<file path="config.mk">
export PLATFORM = asap7
export DESIGN_NAME = pwm_multi
export DESIGN_NICKNAME = d
export VERILOG_FILES = /design/src/rtl/pwm_pkg.sv /design/src/rtl/pwm_channel.sv /design/src/rtl/pwm_multi.sv
export SDC_FILE = /design/constraint.sdc
export NUM_CORES = 1
export LEC_CHECK = 0
export ABC_AREA = 1
export ABC_CLOCK_PERIOD_IN_PS = 305
export BUFFER_PORTS_ARGS = -buffer_cell BUFx2_ASAP7_75t_R
export CELL_PAD_IN_SITES_DETAIL_PLACEMENT = 0
export CELL_PAD_IN_SITES_GLOBAL_PLACEMENT = 1
export CORE_MARGIN = 1.5
export CORE_UTILIZATION = 38
export CORNER = TC
export CTS_BUF_LIST = BUFx8_ASAP7_75t_R
export DETAILED_ROUTE_END_ITERATION = 10
export PLACE_DENSITY_LB_ADDON = 0.1
export SETUP_SLACK_MARGIN = 50.0
export SYNTH_ARGS = -nofsm -noshare
export SYNTH_HDL_FRONTEND = slang
export SYNTH_SLANG_ARGS = --single-unit
</file>
<file path="constraint.sdc">
# times in ps, capacitances in fF
create_clock -name clk -period 305 [get_ports clk]
set_clock_uncertainty 5 [all_clocks]
set_input_delay 15.25 -clock clk [delete_from_list [all_inputs] [get_ports clk]]
set_output_delay 15.25 -clock clk [all_outputs]
set_load 2 [all_outputs]
</file>
<file path="src/rtl/pwm_pkg.sv">
// Shared defaults and helpers for the multi-channel PWM generator.
package pwm_pkg;

  localparam int unsigned PWM_DWIDTH = 8;
  localparam int unsigned PWM_NCH    = 4;

  function automatic int unsigned chw(input int unsigned n);
    return (n <= 1) ? 1 : $clog2(n);
  endfunction

endpackage

</file>
<file path="src/rtl/pwm_channel.sv">
// One PWM channel: double-buffered duty (shadow/active), compare against the
// shared counter, registered output with per-channel polarity.
module pwm_channel
  import pwm_pkg::*;
#(
  parameter int DWIDTH = PWM_DWIDTH
) (
  input  logic              clk,
  input  logic              rst,
  input  logic              load,
  input  logic              wr,
  input  logic [DWIDTH-1:0] wr_data,
  input  logic [DWIDTH-1:0] cnt,
  input  logic              pol,
  input  logic              gate,
  output logic              out
);

  logic [DWIDTH-1:0] duty_sh_q;
  logic [DWIDTH-1:0] duty_act_q;
  logic              out_q;
  logic              out_d;
  logic              live_q;

  always_comb begin
    out_d = pol ^ (gate && (duty_act_q > cnt));
  end

  // load copies the pre-write shadow, so a write on the boundary edge waits a period
  always_ff @(posedge clk or posedge rst) begin
    if (rst) begin
      duty_sh_q  <= '0;
      duty_act_q <= '0;
      out_q      <= 1'b0;
      live_q     <= 1'b0;
    end else begin
      if (wr) begin
        duty_sh_q <= wr_data;
      end
      if (load) begin
        duty_act_q <= duty_sh_q;
      end
      out_q  <= out_d;
      live_q <= 1'b1;
    end
  end

  // Until the first registered update the pad follows the idle level directly.
  assign out = live_q ? out_q : pol;

endmodule

</file>
<file path="src/rtl/pwm_multi.sv">
// N-channel PWM generator: shared period counter, period shadow, write
// decode, period-start sync and out-of-range write error pulse.
module pwm_multi
  import pwm_pkg::*;
#(
  parameter int DWIDTH = PWM_DWIDTH,
  parameter int NCH    = PWM_NCH,
  parameter int CHW    = chw(NCH)
) (
  input  logic              clk,
  input  logic              rst,
  input  logic              en,
  input  logic [DWIDTH-1:0] period,
  input  logic              wr_en,
  input  logic [CHW-1:0]    wr_ch,
  input  logic [DWIDTH-1:0] wr_data,
  input  logic [NCH-1:0]    pol,
  output logic [NCH-1:0]    out,
  output logic              sync,
  output logic              wr_err
);

  localparam logic [CHW:0] NCH_L = (CHW+1)'(NCH);

  logic [DWIDTH-1:0] cnt_q, cnt_d;
  logic [DWIDTH-1:0] per_act_q, per_act_d;
  logic              sync_q, sync_d;
  logic              wr_err_q, wr_err_d;
  logic              run;
  logic              load;

  // Disabled or zero period both collapse into continuous reload with idle outputs.
  always_comb begin
    run       = en && (per_act_q != '0);
    load      = !run || (cnt_q == per_act_q - DWIDTH'(1));
    cnt_d     = load ? '0 : cnt_q + DWIDTH'(1);
    per_act_d = load ? period : per_act_q;
    sync_d    = run && (cnt_q == '0);
    wr_err_d  = wr_en && ({1'b0, wr_ch} >= NCH_L);
  end

  always_ff @(posedge clk or posedge rst) begin
    if (rst) begin
      cnt_q     <= '0;
      per_act_q <= '0;
      sync_q    <= 1'b0;
      wr_err_q  <= 1'b0;
    end else begin
      cnt_q     <= cnt_d;
      per_act_q <= per_act_d;
      sync_q    <= sync_d;
      wr_err_q  <= wr_err_d;
    end
  end

  assign sync   = sync_q;
  assign wr_err = wr_err_q;

  for (genvar i = 0; i < NCH; i++) begin : g_ch
    pwm_channel #(
      .DWIDTH(DWIDTH)
    ) u_ch (
      .clk    (clk),
      .rst    (rst),
      .load   (load),
      .wr     (wr_en && (wr_ch == CHW'(i))),
      .wr_data(wr_data),
      .cnt    (cnt_q),
      .pol    (pol[i]),
      .gate   (run),
      .out    (out[i])
    );
  end

endmodule

</file>
# After elaboration in Yosys (flattened, before gate mapping)
# Index checks and enable logic that the tools add are counted.
totals:
  input_bits: 26
  out_inout_bits: 6
  reg_bits: 86
  word_cells: 50
classes:
  reduce_logical: 15
  n_addsub: 2
  order_cmp: 4
  eq_ne: 4
  bitwise_logic: 4
  muxes: 5
ops:
  columns: ["cell", "count"]
  rows:
  - ["greater-than comparator 8 bit", 4]
  - ["logical AND 1 bit", 10]
  - ["adder 8 x 1 -> 8 bit, second input constant", 1]
  - ["equality test 8 bit", 1]
  - ["logical NOT 8 bit", 1]
  - ["2-to-1 mux 8 bit", 1]
  - ["nonzero test 8 bit", 1]
  - ["subtractor 8 x 1 -> 8 bit, second input constant", 1]
  - ["equality test 2 bit, second input constant", 2]
  - ["2-to-1 mux 1 bit", 4]
  - ["bitwise XOR 1 bit", 4]
  - ["equality test 2 x 1 -> 1 bit, second input constant", 1]
  - ["logical NOT 2 bit", 1]
  - ["logical NOT 1 bit", 1]
  - ["logical OR 1 bit", 1]

# Depth between registers and ports, before layout
# Gate-level depths: netlist of run 1.
logic_depth:
  ltp_word: 5
  ltp_mapped: 12
  depth_no_buf: 10

# Hierarchy
# A second synthesis of run 1 with hierarchy kept.
unflattened:
  hier_cells: 638
  hier_area_um2: 86.838
by_module_without_submodules:
  columns: ["mod", "area_per_inst_um2", "cells_each", "n_inst", "seq_area_each_um2"]
  rows:
  - ["pwm_channel", 16.228, 119, 4, 6.823]
  - ["pwm_multi", 21.928, 162, 1, 6.444]

# Worst setup path before layout of run 1
# OpenSTA, ideal clock, no wires.
synth_timing:
  path_type: "register to register"
  from: "register per_act_q[1]"
  to: "register cnt_q[0]"
  n_path_buf: 0
  required_ps: 273.4
  path_stages_with_launch: 9
  arrival_ps: 298.8
  slack_ps: -25.4
  path_cell_list: "DFFASRHQNx1 > NAND2x2 > NOR2x2 > NAND2x1 > AOI21x1 > AO21x1 > NAND3x2 > NAND2x2 > NOR2x2"
synth_between:
  elab_chain_len: 5
synth_rtl:
  columns: ["item", "line_no", "source"]
  rows:
  - ["start: declaration", "pwm_multi.sv:26", "logic [DWIDTH-1:0] per_act_q, per_act_d;"]
  - ["start signal: assignment", "pwm_multi.sv:50", "per_act_q <= per_act_d;"]
  - ["branches (longest 3 deep; another with subtractor 8 x 1 -> 8 bit)", null, null]
  - ["logical OR 1 bit *", "pwm_multi.sv:35", "load = !run || (cnt_q == per_act_q - DWIDTH'(1));"]
  - ["2-to-1 mux 8 bit *", "pwm_multi.sv:36", "cnt_d = load ? '0 : cnt_q + DWIDTH'(1);"]
  - ["named net cnt_d[0]", "pwm_multi.sv:25", "logic [DWIDTH-1:0] cnt_q, cnt_d;"]
  - ["end signal: assignment", "pwm_multi.sv:49", "cnt_q <= cnt_d;"]
  - ["end: declaration", "pwm_multi.sv:25", null]
# Mark *: on every way through the listed nets, which the timed path passes.
# A chain may end at the register's enable or synchronous reset.

# Worst setup path in the final report of run 1
layout_timing:
  from: "register per_act_q[5]"
  to: "register g_ch[0].u_ch.duty_act_q[6]"
layout_between:
  elab_chain_len: 4
layout_rtl:
  columns: ["item", "line_no", "source"]
  rows:
  - ["branches (longest 3 deep; another with subtractor 8 x 1 -> 8 bit)", null, null]
  - ["logical OR 1 bit *", "pwm_multi.sv:35", null]
  - ["end signal: assignment", "pwm_channel.sv:41", "duty_act_q <= duty_sh_q;"]
  - ["end: declaration", "pwm_channel.sv:20", "logic [DWIDTH-1:0] duty_act_q;"]
# Every way passes the cells marked *.

==> out/metrics.yaml, run 1 <==
outcome:
  status: "complete, but fails checks"
  violations: "negative hold slack, negative setup slack"
worst_setup_path:
  critPathLaunchType: "flop"
  regToRegStartpoint: "per_act_q[5]$_DFFE_PP0P_"
  critPathKind: "flop to flop"
  data_required_time_at_the_worst_endpoint_ps: 338
  crit_path_max_fanout: 5
  timing.critical_path.from: "per_act_q[5]$_DFFE_PP0P_"
  worst-endpoint-arrival_ps: 368
  endpoint_kind: "flop"
detailed_routing:
  dr.pass1.iters: 3
  drt_iter0_markers: 82
  remaining_number_of_nets_flagged_by_the_antenna_check_after_routing: 0
  drc: 0
  finalWirelength_um: 1760
  drt-wirelength-per-cell_um: 1.89
  num_vias: 5583
  detail_route.vias_per_cell: 6.00
power:
  cellLeakagePower_nw: 81.0
  vdd_drop_max_mv: 2.78
  p_int_uw: 637
  clock_power_share: 0.237
  total_switching_power_uw: 412
  cellPowerDensity_nw_per_um2: 9330
  power.total_mw: 1.05
  net_switching_share_of_the_total_power: 0.393
  comb_power_share: 0.411
  pwr-share-seq: 0.352
synth:
  synthesis.instances: 619
  ys_top_cells_by_area: "DFFASRHQNx1_ASAP7_75t_R 35%, NAND3x2_ASAP7_75t_R 13%, OAI21x1_ASAP7_75t_R 7.1%"
  async_s_r_ff_share_synth: 1.00
  post_synth_instance_area_um2: 92.6
  synthDominantCellAreaShare: 0.352
  ys.warnings.count: 1
  number_of_synthesized_register_bits: 86
  synth_largest_area_cell: "DFFASRHQNx1_ASAP7_75t_R"
  ys.flop_type: "DFFASRHQNx1_ASAP7_75t_R"
  avgSynthCellArea_um2: 0.150
  seq_area_frac_synth: 0.352
  synth.lib_cells_used.distinct: 36
sta:
  worst_hold_slack_ps: -3.02
  finalHoldViolCount: 4
  grt_setup_unrepaired: "yes"
  period_needed_ps: 335
  slew-limit-headroom: 0.385
  max_freq_ghz: 2.99
  setup_violations: 53
  final_max_slew_viols: 0
  layout_worst_path_cycle_share: 1.10
  setup-tns-final_ps: -1204
  fin_worst_setup_slack_ps: -29.6
  timing_worst_slew_pin_value_ps: 197
run:
  maxCapViolations: 0
die:
  start_util: 0.387
  io_pins: 32
  dieArea_um2: 346
  rows: 57
  floorplan.die.width_um: 18.6
  core_um2: 239
  fp.dieH_um: 18.6
placed_design:
  port-buffer-count: 30
  post-place-ws_ps: -27.7
  detailedPlacementHpwl_um: 1300
  place.gp.congestion: 0.536
  placed_cells_incl_taps: 857
  place_area_um2: 103
finish:
  antenna_diode_count: 0
  design.final.nets: 839
  finish.instance_area_um2: 112
  syn_to_layout_area_delta_pct: 21.4
  end_of_flow_core_utilization: 0.470
  fin_cells: 931
  layout-drive-gt1-share: 0.375
min_path:
  hold_crit_path_type: "input pin to async pin"
clock_tree:
  cts_max_level: 3
  cts_tree: "done"
  clock_sinks: 86
  cts_made_buffers: 9
  worst_skew_pair.late_latency_ps: 56
  ctsLongestPathBuffers: 2
  cts.reportedPaths.clkPinSlew_ps: 19
  cts-root-buf: "BUFx8_ASAP7_75t_R"
grt:
  grt.total_usage: 0.0633
  grt_pass1_wl_um: 2790
  grt_max_degree: 87
  grt_pass1_vias: 5180
  grt_overflow_total: 0
[critical path, stage by stage, from the launching register on]
cell                     delay [ps]
DFFASRHQNx1_ASAP7_75t_R          73
BUFx3_ASAP7_75t_R                27
XNOR2x2_ASAP7_75t_R              36
AOI21x1_ASAP7_75t_R              21
NAND2x2_ASAP7_75t_R              14
NAND2x2_ASAP7_75t_R              16
NOR2x2_ASAP7_75t_R               14
NAND3x2_ASAP7_75t_R              17
BUFx6f_ASAP7_75t_R               23
BUFx3_ASAP7_75t_R                20
BUFx12f_ASAP7_75t_R              19
NAND3x2_ASAP7_75t_R              14
NAND2x2_ASAP7_75t_R              11
[cells by family (layout without fill, tap and decap cells)]
group                    count (synthesis)  in the layout  share of synthesized area
AND/OR/NAND/NOR                        229            229                      0.348
buffers and inverters                  142            254                     0.0943
AO/OA/AOI/OAI                          126            126                      0.148
flip-flops                              86             86                      0.352
XOR/XNOR                                27             27                     0.0469
adder cells (fa/ha/maj)                  7              7                    0.00992
other                                    2             88                   0.000945
[Yosys cell counts (12+ instances only)]
cell type                count
INVx1_ASAP7_75t_R           95
DFFASRHQNx1_ASAP7_75t_R     86
NOR2x1_ASAP7_75t_R          62
OAI21x1_ASAP7_75t_R         56
NAND2x1_ASAP7_75t_R         44
NAND2x2_ASAP7_75t_R         43
AO21x1_ASAP7_75t_R          40
NAND3x2_ASAP7_75t_R         40
BUFx2_ASAP7_75t_R           24
XOR2x2_ASAP7_75t_R          17
AOI21x1_ASAP7_75t_R         15
NOR2x2_ASAP7_75t_R          12
[registers in the layout, summed over array words and instances, names as in the netlist]
| signal | count |
|---|---|
| sync | 1 |
| per_act_q | 8 |
| g_ch.u_ch.out_q | 4 |
| cnt_q | 8 |
| g_ch.u_ch.duty_sh_q | 32 |
| g_ch.u_ch.duty_act_q | 32 |
| g_ch.u_ch.live_q | 1 |
[final timing paths]
check	endpoint	slack, ps	cells past startpoint
max in group asynchronous	per_act_q[6]$_DFFE_PP0P_	227	4
worst max-delay path	g_ch[0].u_ch.duty_act_q[6]$_DFFE_PP0P_	-30	12
worst min-delay path	g_ch[3].u_ch.duty_sh_q[3]$_DFFE_PP0P_	-3	4
min in group clk	per_act_q[2]$_DFFE_PP0P_	4	5
worst max register to register	g_ch[0].u_ch.duty_act_q[6]$_DFFE_PP0P_	-30	12
worst min register to register	g_ch[3].u_ch.duty_act_q[4]$_DFFE_PP0P_	61	3
[power groups by stage]
stage               clock (mW)  sequential, mW  combinational, mW
floorplan                    0           0.373              0.358
global placement             0           0.376              0.408
detailed placement           0           0.377              0.410
CTS                      0.250           0.370              0.429
global route             0.262           0.373              0.455
finish                   0.248           0.369              0.431
[layout by cell type (no fill, tap or decap), drive strengths merged, types with 3 or more instances in the layout]
master	instances
BUF	146
INV	107
TIEHI	87
NAND2	87
DFFASRHQN	86
NOR2	74
OAI21	56
NAND3	43
AO21	40
XOR2	18
AOI21	15
XNOR2	9
AND3	8
AO22	7
MAJ	7
AND2	6
NOR3	6
OA21	5
OR3	3
[routing by layer]
| metal | up-vias | global-route usage | wire, um |
|---|---|---|---|
| M1 | 2182 | - | - |
| M2 | 3237 | 0.156 | 786 |
| M3 | 142 | 0.124 | 860 |
| M4 | 22 | 0.0136 | 72 |
| M5 | 0 | 0.0148 | 36 |
| M6 | 0 | 0 | 0 |
| M7 | - | 0 | 0 |
[layout make-up]
class | instances | area [um^2]
timing repair buffer | 136 | 14.0
fill | 1225 | 127
inverter | 102 | 4.62
multi-input combinational | 389 | 51.6
timing repair inverter | 1 | 0.0583
clock buffer | 10 | 1.75
sequential | 86 | 32.6
clock inverter | 5 | 0.612
tie | 88 | 3.85
tap | 114 | 3.32
[repair_timing]
action | 4_1_cts | 5_1_grt
hold buffers | 41 | 0
setup buffers | 2 | 9
resized for setup | 22 | 11
pin swaps | 8 | 4
gates cloned | 5 | 2
endpoints found under the hold margin | 74 | 0
setup endpoints to repair | 53 | 53
No activity file was read; power rests on OpenSTA's default activity.
==> run 2: changes to the inputs <==
ABC_CLOCK_PERIOD_IN_PS = 410   (was 305)
clock period = 410 ps   (was 305 ps; I/O delays follow)
==> run 2 against run 1 <==
The run ends with negative hold slack unresolved. Combinational power is 30% lower. Hold slack better by 2.6 ps. Final cell count is 4.6% lower. Sequential power is 25% lower. Largest cell class unchanged. Clock-buffer cell count is 1 lower.
==> out/metrics.yaml, run 2 (synthesis gave the netlist of run 1 again) <==
sta:
  timing_worst_slew_pin_value_ps: 164  # was 197 ps
  period_needed_ps: 345  # was 335 ps
  final_max_slew_viols: 0  # unchanged
  setup-tns-final_ps: 0  # was -1204 ps
  slew-limit-headroom: 0.489  # was 0.385
  grt_setup_unrepaired: "yes"  # unchanged
  max_freq_ghz: 2.90  # was 2.99 GHz
  setup_violations: 0  # was 53
  worst_hold_slack_ps: -0.399  # was -3.02 ps
  layout_worst_path_cycle_share: 0.841  # was 1.10
  finalHoldViolCount: 1  # was 4
grt:
  grt_max_degree: 55  # was 87
  grt_pass1_wl_um: 2740  # was 2790 um
  grt.total_usage: 0.0623  # was 0.0633
  grt_pass1_vias: 5237  # was 5180
  grt_overflow_total: 0  # unchanged
worst_setup_path:
  endpoint_kind: "flop"  # unchanged
  ff2ff_path_depth: 9  # was 12
  data_required_time_at_the_worst_endpoint_ps: 442  # was 338 ps
  worst-endpoint-arrival_ps: 377  # was 368 ps
  critPathLaunchType: "flop"  # unchanged
  critPathKind: "flop to flop"  # unchanged
  crit_buf_inv: 1  # was 4
  critical_path_cell_count: 9  # was 12
  crit_path_max_fanout: 16  # was 5
  timing.critical_path.slowest_stage_cell: "DFFASRHQNx1_ASAP7_75t_R"  # unchanged
  worstPathCellList: "NAND2x1 -> NOR2x2 -> NAND2x1 -> AOI21x1 -> AO21x1 -> NAND3x2 -> BUFx12f -> NAND3x2 -> NAND2x2"  # was BUFx3 -> XNOR2x2 -> AOI21x1 -> NAND2x2 -> NAND2x2 -> NOR2x2 -> NAND3x2 -> BUFx6f -> BUFx3 -> BUFx12f -> NAND3x2 -> NAND2x2
  worst_path_largest_cell_delay_ps: 78  # was 73 ps
  critical-path-top-delay-family: "simple AND/OR/NAND/NOR gates"  # was buffers and inverters
die:
  rows: 57  # unchanged
  io_pins: 32  # unchanged
  dieArea_um2: 346  # unchanged
  core_um2: 239  # unchanged
  fp.dieH_um: 18.6  # unchanged
  floorplan.die.width_um: 18.6  # unchanged
  start_util: 0.387  # unchanged
detailed_routing:
  drc: 0  # unchanged
  drt-wirelength-per-cell_um: 1.91  # was 1.89 um
  finalWirelength_um: 1700  # was 1760 um
  drt_iter0_markers: 55  # was 82
  num_vias: 5359  # was 5583
  remaining_number_of_nets_flagged_by_the_antenna_check_after_routing: 0  # unchanged
  dr.pass1.iters: 3  # unchanged
  detail_route.vias_per_cell: 6.03  # was 6.00
run:
  maxCapViolations: 0  # unchanged
clock_tree:
  worst_skew_pair.late_latency_ps: 57  # was 56 ps
  clock_sinks: 86  # unchanged
  cts_max_level: 3  # unchanged
  ctsLongestPathBuffers: 2  # unchanged
  cts.reportedPaths.clkPinSlew_ps: 20  # was 19 ps
  cts_tree: "done"  # unchanged
  cts-root-buf: "BUFx8_ASAP7_75t_R"  # unchanged
  cts_made_buffers: 9  # unchanged
finish:
  antenna_diode_count: 0  # unchanged
  largest_registers: "g_ch.u_ch.duty_act_q: 32 flops, g_ch.u_ch.duty_sh_q: 32 flops"  # unchanged
  layout-drive-gt1-share: 0.332  # was 0.375
  fin_cells: 888  # was 931
  syn_to_layout_area_delta_pct: 14.9  # was 21.4%
  final_cell_mix: "95 x INVx1_ASAP7_75t_R, 87 x TIEHIx1_ASAP7_75t_R, 86 x DFFASRHQNx1_ASAP7_75t_R, 67 x BUFx2_ASAP7_75t_R, 62 x NOR2x1_ASAP7_75t_R"  # was 94 x INVx1_ASAP7_75t_R, 87 x TIEHIx1_ASAP7_75t_R, 86 x DFFASRHQNx1_ASAP7_75t_R, 71 x BUFx2_ASAP7_75t_R, 61 x NOR2x1_ASAP7_75t_R
  layout.cells.most_common: "INVx1_ASAP7_75t_R"  # unchanged
  design.final.nets: 795  # was 839
power:
  vdd_drop_max_mv: 2.31  # was 2.78 mV
  cellLeakagePower_nw: 68.6  # was 81.0 nW
  power.total_uw: 767  # was 1.05 mW
  cellPowerDensity_nw_per_um2: 7210  # was 9330 nW/um^2
  total_switching_power_uw: 311  # was 412 uW
  clock_power_share: 0.248  # was 0.237
  net_switching_share_of_the_total_power: 0.405  # was 0.393
  p_int_uw: 456  # was 637 uW
  comb_power_share: 0.393  # was 0.411
  pwr-share-seq: 0.359  # was 0.352
placed_design:
  placed_cells_incl_taps: 834  # was 857
  port-buffer-count: 30  # unchanged
  place.gp.congestion: 0.537  # was 0.536
  detailedPlacementHpwl_um: 1310  # was 1300 um
outcome:
  status: "complete, but fails checks"  # unchanged
  violations: "negative hold slack"  # was negative hold slack, negative setup slack
min_path:
  hold_crit_path_type: "input pin to async pin"  # unchanged
-- run 2: layout make-up --
class / count / area (um^2)
tie cells: 88 / 3.85
well taps: 114 / 3.32
flip-flops and latches: 86 / 32.6
clock buffers: 9 / 1.57
repair buffers: 93 / 7.98
multi-input cells: 389 / 51.3
clock inverters: 7 / 1.12
inverters: 102 / 4.62
fillers: 1240 / 133
-- run 2: path summary, 6_finish.rpt --
| kind | slack (ps) | end | startpoint |
|---|---|---|---|
| max reg2reg | 65 | g_ch[2].u_ch.duty_act_q[5]$_DFFE_PP0P_ | per_act_q[2]$_DFFE_PP0P_ |
| max | 65 | g_ch[2].u_ch.duty_act_q[5]$_DFFE_PP0P_ | per_act_q[2]$_DFFE_PP0P_ |
| min reg2reg | 61 | g_ch[3].u_ch.duty_act_q[1]$_DFFE_PP0P_ | g_ch[3].u_ch.duty_sh_q[1]$_DFFE_PP0P_ |
| min | -0.4 | g_ch[0].u_ch.duty_sh_q[3]$_DFFE_PP0P_ | rst |
| min in group clk | 5 | g_ch[2].u_ch.out_q$_DFF_PP0_ | pol[2] |
| max in group asynchronous | 287 | g_ch[0].u_ch.out_q$_DFF_PP0_ | rst |
-- run 2: worst reg2reg max path, delay by kind of cell (launching register included) --
kind	cells	stage delay, ps
and+or+nand+nor	6	155
DFF	1	78
AOI/OAI and AO/OA	2	49
buffers and inverters	1	39
-- run 2: routing by layer --
metal,routed length (um),GRT usage,vias up
M1,-,-,2096
M2,750,0.152,3106
M3,849,0.125,138
M4,65,0.00990,19
M5,32,0.0167,0
M6,0,0,0
M7,0,0,-
-- run 2: what timing repair did --
| item | CTS | global route |
|---|---|---|
| cloned | 0 | 0 |
| hold buffers | 37 | 0 |
| setup buffers | 1 | 0 |
| setup endpoints to repair | 14 | 25 |
| resized for setup | 1 | 5 |
| endpoints found under the hold margin | 60 | 0 |
-- run 2: stage by stage --
| step | instance area (um^2) | utilization | setup slack, ps |
|---|---|---|---|
| 6_report | 106 | 0.444 | 65.1 |
| 5_1_grt | 106 | 0.444 | 49.3 |
| 4_1_cts | 106 | 0.443 | 52.0 |
| 3_5_place_dp | 101 | 0.420 | 48.6 |
| 3_3_place_gp | 101 | 0.420 | 50.2 |
| 2_1_floorplan | 96.3 | - | 79.6 |
-- run 2: power groups by stage --
stage	clock, mW	combinational [mW]	sequential [mW]
2_1_floorplan	0	0.267	0.277
6_report	0.191	0.301	0.275
4_1_cts	0.193	0.303	0.276
3_3_place_gp	0	0.294	0.281
3_5_place_dp	0	0.296	0.281
5_1_grt	0.202	0.318	0.278
==> run 3: changes to the inputs <==
ABC_AREA = 0   (was 1)
ABC_CLOCK_PERIOD_IN_PS = 315   (was 410)
clock period = 315 ps   (was 410 ps; I/O delays follow)
==> run 3 against run 2 <==
The run ends with negative hold slack, negative setup slack unresolved. Fmax is 7.4% higher. Sequential cell count unchanged. Power up 11%. Hold slack got worse by 4.3 ps. Sequential share of layout area grew 6.3 points. Global-route usage rose by 0.46 points. Non-clock buffer count rose by 21. Critical endpoint is now g_ch[3].u_ch.duty_act_q[6]$_DFFE_PP0P_.
==> out/metrics.yaml, run 3 <==
sta:
  setup-tns-final_ps: -85.7  # was 0 ps
  period_needed_ps: 321  # was 345 ps
  finalHoldViolCount: 11  # was 1
  setup_violations: 37  # was 0
  slew-limit-headroom: 0.249  # was 0.489
  max_freq_ghz: 3.11  # was 2.90 GHz
  grt_setup_unrepaired: "yes"  # unchanged
  layout_worst_path_cycle_share: 1.02  # was 0.841
  timing_worst_slew_pin_value_ps: 240  # was 164 ps
  final_max_slew_viols: 0  # unchanged
  worst_hold_slack_ps: -4.73  # was -0.399 ps
  fin_worst_setup_slack_ps: -6.13  # was 65.1 ps
detailed_routing:
  drc: 0  # unchanged
  drt-wirelength-per-cell_um: 2.07  # was 1.91 um
  num_vias: 4825  # was 5359
  drt_iter0_markers: 166  # was 55
  detail_route.vias_per_cell: 6.51  # was 6.03
  finalWirelength_um: 1540  # was 1700 um
  remaining_number_of_nets_flagged_by_the_antenna_check_after_routing: 0  # unchanged
  dr.pass1.iters: 4  # was 3
grt:
  grt_max_degree: 87  # was 55
  grt_pass1_wl_um: 2410  # was 2740 um
  grt.total_usage: 0.0668  # was 0.0623
  grt_overflow_total: 0  # unchanged
  grt_pass1_vias: 4496  # was 5237
power:
  vdd_drop_max_mv: 2.94  # was 2.31 mV
  pwr-share-seq: 0.454  # was 0.359
  total_switching_power_uw: 266  # was 311 uW
  comb_power_share: 0.260  # was 0.393
  cellPowerDensity_nw_per_um2: 9620  # was 7210 nW/um^2
  p_int_uw: 582  # was 456 uW
  power.total_uw: 848  # was 767 uW
  net_switching_share_of_the_total_power: 0.313  # was 0.405
  cellLeakagePower_nw: 65.6  # was 68.6 nW
  clock_power_share: 0.286  # was 0.248
placed_design:
  place_area_um2: 81.4  # was 101 um^2
  detailedPlacementHpwl_um: 1090  # was 1310 um
  place.gp.congestion: 0.535  # was 0.537
  placed_cells_incl_taps: 676  # was 834
  port-buffer-count: 30  # unchanged
synth:
  ys.flop_type: "DFFASRHQNx1_ASAP7_75t_R"  # unchanged
  synthDominantCellAreaShare: 0.450  # was 0.352
  synthesis.instances: 461  # was 619
  seq_area_frac_synth: 0.450  # was 0.352
  post_synth_instance_area_um2: 72.4  # was 92.6 um^2
  synth.lib_cells_used.distinct: 44  # was 36
  ys_top_cells_by_area: "DFFASRHQNx1_ASAP7_75t_R 45%, AOI22x1_ASAP7_75t_R 8.5%, AND2x2_ASAP7_75t_R 5.8%"  # was DFFASRHQNx1_ASAP7_75t_R 35%, NAND3x2_ASAP7_75t_R 13%, OAI21x1_ASAP7_75t_R 7.1%
  synth_largest_area_cell: "DFFASRHQNx1_ASAP7_75t_R"  # unchanged
  synthTopCellsByCount: "86 x DFFASRHQNx1_ASAP7_75t_R, 48 x AND2x2_ASAP7_75t_R, 42 x AOI22x1_ASAP7_75t_R, 42 x INVx1_ASAP7_75t_R, 38 x NAND2x1_ASAP7_75t_R"  # was 95 x INVx1_ASAP7_75t_R, 86 x DFFASRHQNx1_ASAP7_75t_R, 62 x NOR2x1_ASAP7_75t_R, 56 x OAI21x1_ASAP7_75t_R, 44 x NAND2x1_ASAP7_75t_R
  avgSynthCellArea_um2: 0.157  # was 0.150 um^2
  ys.warnings.count: 1  # unchanged
  post-synth-top-count-cell: "DFFASRHQNx1_ASAP7_75t_R"  # was INVx1_ASAP7_75t_R
  number_of_synthesized_register_bits: 86  # unchanged
  async_s_r_ff_share_synth: 1.00  # unchanged
finish:
  fin_cells: 741  # was 888
  final_cell_mix: "87 x TIEHIx1_ASAP7_75t_R, 86 x DFFASRHQNx1_ASAP7_75t_R, 68 x BUFx2_ASAP7_75t_R, 48 x AND2x2_ASAP7_75t_R, 42 x AOI22x1_ASAP7_75t_R"  # was 95 x INVx1_ASAP7_75t_R, 87 x TIEHIx1_ASAP7_75t_R, 86 x DFFASRHQNx1_ASAP7_75t_R, 67 x BUFx2_ASAP7_75t_R, 62 x NOR2x1_ASAP7_75t_R
  largest_registers: "g_ch.u_ch.duty_act_q: 32 flops, g_ch.u_ch.duty_sh_q: 32 flops"  # unchanged
  antenna_diode_count: 0  # unchanged
  layout.cells.most_common: "TIEHIx1_ASAP7_75t_R"  # was INVx1_ASAP7_75t_R
  finish.instance_area_um2: 88.2  # was 106 um^2
  design.final.nets: 662  # was 795
  layout-drive-gt1-share: 0.443  # was 0.332
  syn_to_layout_area_delta_pct: 21.8  # was 14.9%
  fillerInstances: 988  # was 1240
clock_tree:
  ctsLongestPathBuffers: 2  # unchanged
  cts_tree: "done"  # unchanged
  cts.reportedPaths.clkPinSlew_ps: 18  # was 20 ps
  clock_sinks: 86  # unchanged
  cts_made_buffers: 9  # unchanged
  cts_max_level: 3  # unchanged
  worst_skew_pair.late_latency_ps: 55  # was 57 ps
  cts-root-buf: "BUFx8_ASAP7_75t_R"  # unchanged
worst_setup_path:
  crit_path_max_fanout: 10  # was 16
  data_required_time_at_the_worst_endpoint_ps: 345  # was 442 ps
  timing.reg2reg.setup_slack_ps: -6  # was 65 ps
  regToRegStartpoint: "per_act_q[2]$_DFFE_PP0P_"  # unchanged
  critPathLaunchType: "flop"  # unchanged
  crit-reg2reg-capture: "g_ch[3].u_ch.duty_act_q[6]$_DFFE_PP0P_"  # was g_ch[2].u_ch.duty_act_q[5]$_DFFE_PP0P_
  critical-path-top-delay-family: "compound AO/OA/AOI/OAI gates"  # was simple AND/OR/NAND/NOR gates
  timing.critical_path.slowest_stage_cell: "DFFASRHQNx1_ASAP7_75t_R"  # unchanged
  endpoint_kind: "flop"  # unchanged
  worst-endpoint-arrival_ps: 351  # was 377 ps
  worst_path_largest_cell_delay_ps: 64  # was 78 ps
  crit_buf_inv: 2  # was 1
  worstPathCellList: "BUFx3 -> XNOR2x2 -> AND5x1 -> OA33x2 -> AO21x2 -> BUFx6f -> AOI22x1"  # was NAND2x1 -> NOR2x2 -> NAND2x1 -> AOI21x1 -> AO21x1 -> NAND3x2 -> BUFx12f -> NAND3x2 -> NAND2x2
  critPathKind: "flop to flop"  # unchanged
  ff2ff_path_depth: 7  # was 9
die:
  start_util: 0.390  # was 0.387
  fp.dieH_um: 16.8  # was 18.6 um
  rows: 50  # was 57
  dieArea_um2: 282  # was 346 um^2
  floorplan.die.width_um: 16.8  # was 18.6 um
  core_um2: 186  # was 239 um^2
  io_pins: 32  # unchanged
outcome:
  violations: "negative hold slack, negative setup slack"  # was negative hold slack
  status: "complete, but fails checks"  # unchanged
min_path:
  hold_crit_path_type: "input pin to async pin"  # unchanged
run:
  maxCapViolations: 0  # unchanged
[run 3: cell count changes in the layout (fill, tap and decap cells not counted), sizes merged, moves of 42 or more]
| cell | change |
|---|---|
| OAI21 | -51 |
| INV | -59 |
| NOR2 | -63 |
| AND2 | +42 |
| NAND2 | -48 |
[run 3: worst max-delay path by stage]
stage,from,to,depth (start not counted)
after floorplan,cnt_q[6]$_DFF_PP0_,g_ch[0].u_ch.out_q$_DFF_PP0_,6
after global placement,per_act_q[2]$_DFFE_PP0P_,g_ch[0].u_ch.duty_act_q[3]$_DFFE_PP0P_,7
after detailed placement,per_act_q[2]$_DFFE_PP0P_,g_ch[1].u_ch.duty_act_q[2]$_DFFE_PP0P_,7
after CTS,cnt_q[4]$_DFF_PP0_,g_ch[2].u_ch.out_q$_DFF_PP0_,7
after global routing,per_act_q[2]$_DFFE_PP0P_,g_ch[0].u_ch.duty_act_q[7]$_DFFE_PP0P_,7
final,per_act_q[2]$_DFFE_PP0P_,g_ch[3].u_ch.duty_act_q[6]$_DFFE_PP0P_,7
[run 3: what timing repair did]
| item | 4_1_cts | 5_1_grt |
|---|---|---|
| endpoints found under the setup margin | 53 | 53 |
| hold buffers | 37 | 1 |
| hold endpoints to repair | 64 | 3 |
| gates cloned | 2 | 2 |
| resized for setup | 11 | 5 |
| pin swaps | 9 | 5 |
| setup buffers | 5 | 2 |
[run 3: final cells by class]
type                       instances  area (um^2)  share of cell area
sequential                        86         32.6               0.370
inverter                          42         1.87              0.0212
tap                              100         2.92              0.0331
timing repair buffer             114         10.2               0.116
clock buffer                      10         1.75              0.0198
clock inverter                     6        0.554             0.00628
tie                               88         3.85              0.0436
multi-input combinational        295         34.5               0.391
[run 3: layer usage]
metal	track usage	wire length (um)	vias to the layer above
M3	0.134	760	156
M7	0	0	-
M1	-	-	1828
M2	0.162	675	2820
M5	0.0182	30	0
M4	0.0112	70	21
M6	0	0	0
[run 3: cell families after synthesis]
| logic type | count (synthesis) | synth area share |
|---|---|---|
| adder cells (fa/ha/maj) | 4 | 0.00725 |
| AO/OA/AOI/OAI | 125 | 0.218 |
| flip-flops | 86 | 0.450 |
| XOR/XNOR | 36 | 0.0799 |
| other | 2 | 0.00121 |
| buffers and inverters | 78 | 0.0771 |
| AND/OR/NAND/NOR | 130 | 0.166 |
[run 3: through the flow]
stage	util	hold WS, ps	setup slack, ps
2_1_floorplan	-	15.1	5.23
3_3_place_gp	0.438	32.9	-3.71
3_5_place_dp	0.438	33.4	-6.25
4_1_cts	0.472	0.555	-1.68
5_1_grt	0.475	0.629	-16.7
6_report	0.475	-4.73	-6.13
[run 3: power by group through the flow]
| stage | logic (mW) | clock network [mW] | registers [mW] |
|---|---|---|---|
| 2_1_floorplan | 0.183 | 0 | 0.385 |
| 5_1_grt | 0.232 | 0.257 | 0.389 |
| 3_3_place_gp | 0.205 | 0 | 0.394 |
| 4_1_cts | 0.219 | 0.246 | 0.386 |
| 6_report | 0.221 | 0.242 | 0.385 |
| 3_5_place_dp | 0.206 | 0 | 0.394 |
[run 3: worst reg2reg max path, delay by kind of cell (launching register included)]
| kind | cells | stage delay (ps) |
|---|---|---|
| and+or+nand+nor | 1 | 27 |
| buffers and inverters | 2 | 62 |
| DFF | 1 | 64 |
| AOI/OAI and AO/OA | 3 | 106 |
| xor gates and xnor gates | 1 | 38 |
